<file path="src/rtl/add_rkey_bank.sv">
// AddRoundKey stage with a bank of NKEYS round keys written by index; each block is XORed with
// the key its round tag selects. Valid/ready handshake, optionally registered output.
module add_rkey_bank #(
    parameter int unsigned DW       = 128,
    parameter int unsigned NKEYS    = 11,
    parameter int unsigned AW       = 4,
    parameter int unsigned PIPE     = 1,
    parameter int unsigned REQ_LOAD = 1
) (
    input  logic          clk,
    input  logic          rst,
    input  logic          key_we,
    input  logic [AW-1:0] key_addr,
    input  logic [DW-1:0] key_din,
    input  logic          key_clr,
    output logic          keys_loaded,
    input  logic          in_valid,
    output logic          in_ready,
    input  logic [AW-1:0] in_round,
    input  logic [DW-1:0] in_data,
    output logic          out_valid,
    input  logic          out_ready,
    output logic [AW-1:0] out_round,
    output logic [DW-1:0] out_data,
    output logic [1:0]    err
);

    localparam logic [AW:0] NK = (AW+1)'(NKEYS);

    logic [DW-1:0]    key_q [NKEYS];
    logic [NKEYS-1:0] mask_q;
    logic [1:0]       err_q;
    logic [DW-1:0]    key_sel;
    logic [DW-1:0]    xor_data;
    logic             addr_ok;
    logic             round_ok;
    logic             load_ok;
    logic             accept;

    assign addr_ok     = {1'b0, key_addr} < NK;
    assign round_ok    = {1'b0, in_round} < NK;
    assign keys_loaded = &mask_q;
    assign load_ok     = keys_loaded || (REQ_LOAD == 0);
    assign accept      = in_valid && in_ready;
    assign err         = err_q;

    // Out-of-range round tags match no entry, so the key defaults to zero.
    always_comb begin
        key_sel = '0;
        for (int i = 0; i < NKEYS; i++) begin
            if (in_round == AW'(i)) key_sel = key_q[i];
        end
    end

    assign xor_data = in_data ^ key_sel;

    always_ff @(posedge clk) begin
        if (rst || key_clr) begin
            for (int i = 0; i < NKEYS; i++) key_q[i] <= '0;
            mask_q <= '0;
        end else if (key_we && addr_ok) begin
            for (int i = 0; i < NKEYS; i++) begin
                if (key_addr == AW'(i)) begin
                    key_q[i]  <= key_din;
                    mask_q[i] <= 1'b1;
                end
            end
        end
    end

    always_ff @(posedge clk) begin
        if (rst) begin
            err_q <= '0;
        end else begin
            if (key_we && !addr_ok)   err_q[0] <= 1'b1;
            if (accept && !round_ok)  err_q[1] <= 1'b1;
        end
    end

    if (PIPE != 0) begin : g_pipe
        logic          out_valid_q;
        logic [DW-1:0] out_data_q;
        logic [AW-1:0] out_round_q;

        assign in_ready  = (!out_valid_q || out_ready) && load_ok;
        assign out_valid = out_valid_q;
        assign out_data  = out_data_q;
        assign out_round = out_round_q;

        always_ff @(posedge clk) begin
            if (rst) begin
                out_valid_q <= 1'b0;
                out_data_q  <= '0;
                out_round_q <= '0;
            end else if (accept) begin
                out_valid_q <= 1'b1;
                out_data_q  <= xor_data;
                out_round_q <= in_round;
            end else if (out_ready) begin
                out_valid_q <= 1'b0;
            end
        end
    end else begin : g_comb
        assign in_ready  = out_ready && load_ok;
        assign out_valid = in_valid && load_ok;
        assign out_data  = xor_data;
        assign out_round = in_round;
    end

endmodule

</file>
<file path="config.mk">
export PLATFORM = ihp-sg13g2
export DESIGN_NAME = add_rkey_bank
export DESIGN_NICKNAME = d
export VERILOG_FILES = /design/src/rtl/add_rkey_bank.sv
export SDC_FILE = /design/constraint.sdc
export NUM_CORES = 2
export LEC_CHECK = 0
export BUFFER_PORTS_ARGS = -buffer_cell sg13g2_buf_1
export CORE_ASPECT_RATIO = 0.6
export CORE_MARGIN = 22
export CORE_UTILIZATION = 33
export DETAILED_ROUTE_END_ITERATION = 16
export GPL_ROUTABILITY_DRIVEN = 0
export SETUP_SLACK_MARGIN = 0.15
export SLEW_MARGIN = 20
export SYNTH_ARGS = -nofsm -noshare
export SYNTH_HDL_FRONTEND = slang
export SYNTH_SLANG_ARGS = --single-unit
export TNS_END_PERCENT = 100
</file>
<file path="constraint.sdc">
create_clock -name clk -period 1.3 [get_ports clk]
set_clock_uncertainty 0.2 [all_clocks]
set_input_delay 0.065 -clock clk [delete_from_list [all_inputs] [get_ports clk]]
set_output_delay 0.065 -clock clk [all_outputs]
set_load 0.02 [all_outputs]
</file>
==> key figures <==
Final layout
  • Layout cell share with drive strength beyond 1: 14.4%
  • Design Area, Final: 200,000 um^2
  • Nets: 13,000
  • P&R area growth vs syn: 38.6%

Drt
  • Wire per inst: 39.9 um
  • Vias/cell: 6.01
  • Routed vias: 76,400
  • Routed Antenna Nets: 0
  • Routed WL: 508 mm
  • Drt pass-1 iters: 5
  • Initial drt markers: 4,779
  • DR DRC count: 0

Global routing
  • Global-route wire length before repair: 696 mm
  • Initial antenna violation count: 12
  • Total gr overflow: 0
  • Number of global-route vias before repair: 76,900
  • Largest net degree at the start of global routing: 9
  • GRT Total Usage: 12.5%

Setup path
  • Critical Path AT: 1850 ps
  • Critical path's slowest cell: o21ai_1
  • Largest stage delay, worst path: 190 ps
  • Reg2Reg Depth: 9
  • R2R Setup Slk: -500 ps
  • Setup crit start kind: register
  • Top Family by Delay on Critical Path: simple AND/OR/NAND/NOR gates
  • Top cell by count, worst path: buf_4
  • Critical path fanouts, max: 7
  • WP buf/inv: 4
  • RR Startpoint: mask_q[0]$_SDFFE_PP0P_
  • R2r endpoint: out_data[9]$_SDFFE_PP0P_
  • CP Cell Sequence: nand4_1, nor3_2, buf_8, and3_2, nand2_2, buf_4, buf_4, buf_2, o21ai_1
  • Crit path required time: 1350 ps
  • Nature of the critical path endpoint: register
  • Critical setup path kind: register to register

STA
  • Fin crit share: 138%
  • Worst hold margin: -14.5 ps
  • Final Hold Fails: 1
  • Final count of negative-setup-slack endpoints: 634
  • Worst slew margin: 78.9%
  • Unrepaired setup endpoints after global routing: yes
  • Min Tclk post-route: 1800 ps
  • Final Max Slew Viols: 0
  • Max-fanout violation count: 0
  • Setup WS post-layout: -496 ps
  • Max Freq: 557 MHz
  • Worst-margin pin slew: 530 ps

Power
  • Leakage power: 16,200 nW
  • Total design power: 116 mW
  • PwrDens: 582 nW/um^2
  • Worst IR drop on VDD: 51,900 uV

Logic synthesis
  • Mean Syn Cell Area: 16.1 um^2
  • Cell count after synthesis: 8,952
  • Synthesized area: 144,000 um^2
  • Most used DFF post-synth: dfrbpq_1
  • #FFs+latches synth: 1,554
  • Seq/Total Area, Yosys: 52.7%
  • Ys Warns: 1
  • Unique masters post-synth: 37

Status
  • Status: finished, violations left
  • Failing checks: negative hold slack, negative setup slack

Placement
  • Port Buf Inserts: 406
  • Area post-placement: 178,000 um^2
  • Final HPWL DP: 395 mm

Clocking
  • CTS tree: built
  • CTS buffer count: 236
  • Worst-path clk slew: 30 ps
  • Clk sinks: 1,554
  • Maximum root-to-sink buffer count: 4
  • Worst skew pair latency: 430 ps
  • Clock Tree Root: buf_16
  • CTS H-tree depth: 5

Hold path
  • Hold endpoint: out_data[31]$_SDFFE_PP0P_
  • Worst hold start: rst
  • Hold Path Class: primary input to register
  • WHS Path Cells: 6

Run
  • Max-Cap Viols: 0

Die
  • Die Span Y: 556 um
  • DIE WIDTH: 898 um
  • Tapcells: 0
  • Die area: 500,000 um^2
  • IO Pins: 407
  • Initial Util: 33.2%
  • Row count: 135
  • Core area: 436,000 um^2
==> worst register-to-register path, stage delays in order (launching register included) <==
cell      delay [ps]
dfrbpq_1         180
nand4_1          140
nor3_2           160
buf_8            120
and3_2           170
nand2_2           90
buf_4            140
buf_4            130
buf_2            120
o21ai_1          190
==> worst max path at each step <==
stage                                       endpoint  slack, ps  cells after the start                    start
after global placement      out_data[4]$_SDFFE_PP0P_       -920                     12              in_round[1]
after detailed placement    out_data[4]$_SDFFE_PP0P_       -960                     12              in_round[1]
final                       out_data[9]$_SDFFE_PP0P_       -500                      9   mask_q[0]$_SDFFE_PP0P_
after floorplan           out_data[127]$_SDFFE_PP0P_       -210                      9  mask_q[10]$_SDFFE_PP0P_
after CTS                  out_data[83]$_SDFFE_PP0P_       -450                      9   mask_q[0]$_SDFFE_PP0P_
after global routing        out_data[9]$_SDFFE_PP0P_       -550                      9  mask_q[10]$_SDFFE_PP0P_
==> kinds of logic (layout without fill, tap and decap cells) <==
group                     after synthesis  count (layout)  synth area share (%)
and+or+nand+nor                      3860            3860                  20.9
muxes                                 230             230                  2.95
other                                   1            1557               0.00503
buffers and inverters                1034            3248                  7.88
xor gates and xnor gates              118             118                  1.19
DFF                                  1554            1554                  52.7
AOI/OAI and AO/OA                    2155            2155                  14.3
==> metal layers <==
layer	routed length, um	track usage (%)	up-vias
Metal1	-	-	37200
Metal3	260000	23.7	2688
Metal2	222000	25.9	36400
Metal4	21500	0.360	152
Metal5	4110	0.294	-
==> power by group <==
group	total (mW)	internal, mW	switching [mW]
combinational	8.08	3.51	4.56
sequential	65.1	65.0	0.0734
clock	43.3	27.5	15.8
total	116	96.1	20.4
==> registers in the layout, indices dropped and copies added (netlist names) <==
signal / flops
key_q: 1408
out_round: 4
mask_q: 11
out_data: 128
out_valid: 1
err: 2
==> cells in the final DEF (no fill, tap or decap), types with 216 or more instances in the layout <==
cell type | synthesis | final
mux2_1 | 226 | 226
buf_8 | 80 | 596
buf_1 | 361 | 967
o21ai_1 | 259 | 259
dfrbpq_1 | 1554 | 1513
buf_16 | 17 | 390
tiehi | 1 | 1554
nand2_1 | 3010 | 2934
dlygate4sd3_1 | 0 | 497
a21oi_1 | 1486 | 1477
a22oi_1 | 272 | 272
nand3_1 | 216 | 216
buf_4 | 227 | 274
buf_2 | 247 | 413
==> final cells by class <==
| class | instances | area [um^2] |
|---|---|---|
| Inverter | 102 | 570 |
| Clock buffer | 246 | 11200 |
| Antenna cell | 3 | 16.3 |
| Fill cell | 25200 | 235000 |
| Tie cell | 1554 | 11300 |
| Timing Repair Buffer | 2900 | 43600 |
| Sequential cell | 1554 | 76200 |
| Multi-Input combinational cell | 6363 | 57300 |
==> Yosys cell counts, types with 90 or more instances <==
library cell,n,area (um^2)
buf_4,227,3290
nand3_1,216,1960
buf_2,247,2240
xnor2_1,90,1310
a21oi_1,1486,13500
a22oi_1,272,2950
nand2_1,3010,21800
inv_1,101,550
dfrbpq_1,1554,76100
nand2b_1,160,1450
o21ai_1,259,2350
mux2_1,226,4100
buf_1,361,2620
nor2_1,105,762
==> repair_timing <==
item / CTS / global route
pin swaps: 10 / 9
hold buffers: 510 / 4
setup buffers: 14 / 11
endpoints found under the hold margin: 1543 / 22
resized for setup: 249 / 138
setup endpoints to repair: 223 / 1573
==> per-stage QoR <==
step | worst slack (ps) | TNS, ps | std cells | utilization (%)
2_1_floorplan | -208 | -23560 | 10500 | -
3_3_place_gp | -922 | -353610 | 11900 | 40.9
3_5_place_dp | -962 | -365910 | 11900 | 40.9
4_1_cts | -448 | -72450 | 12700 | 45.7
5_1_grt | -551 | -81020 | 12700 | 45.9
6_report | -496 | -70450 | 12700 | 45.9
(Power assumes the default switching activity.)
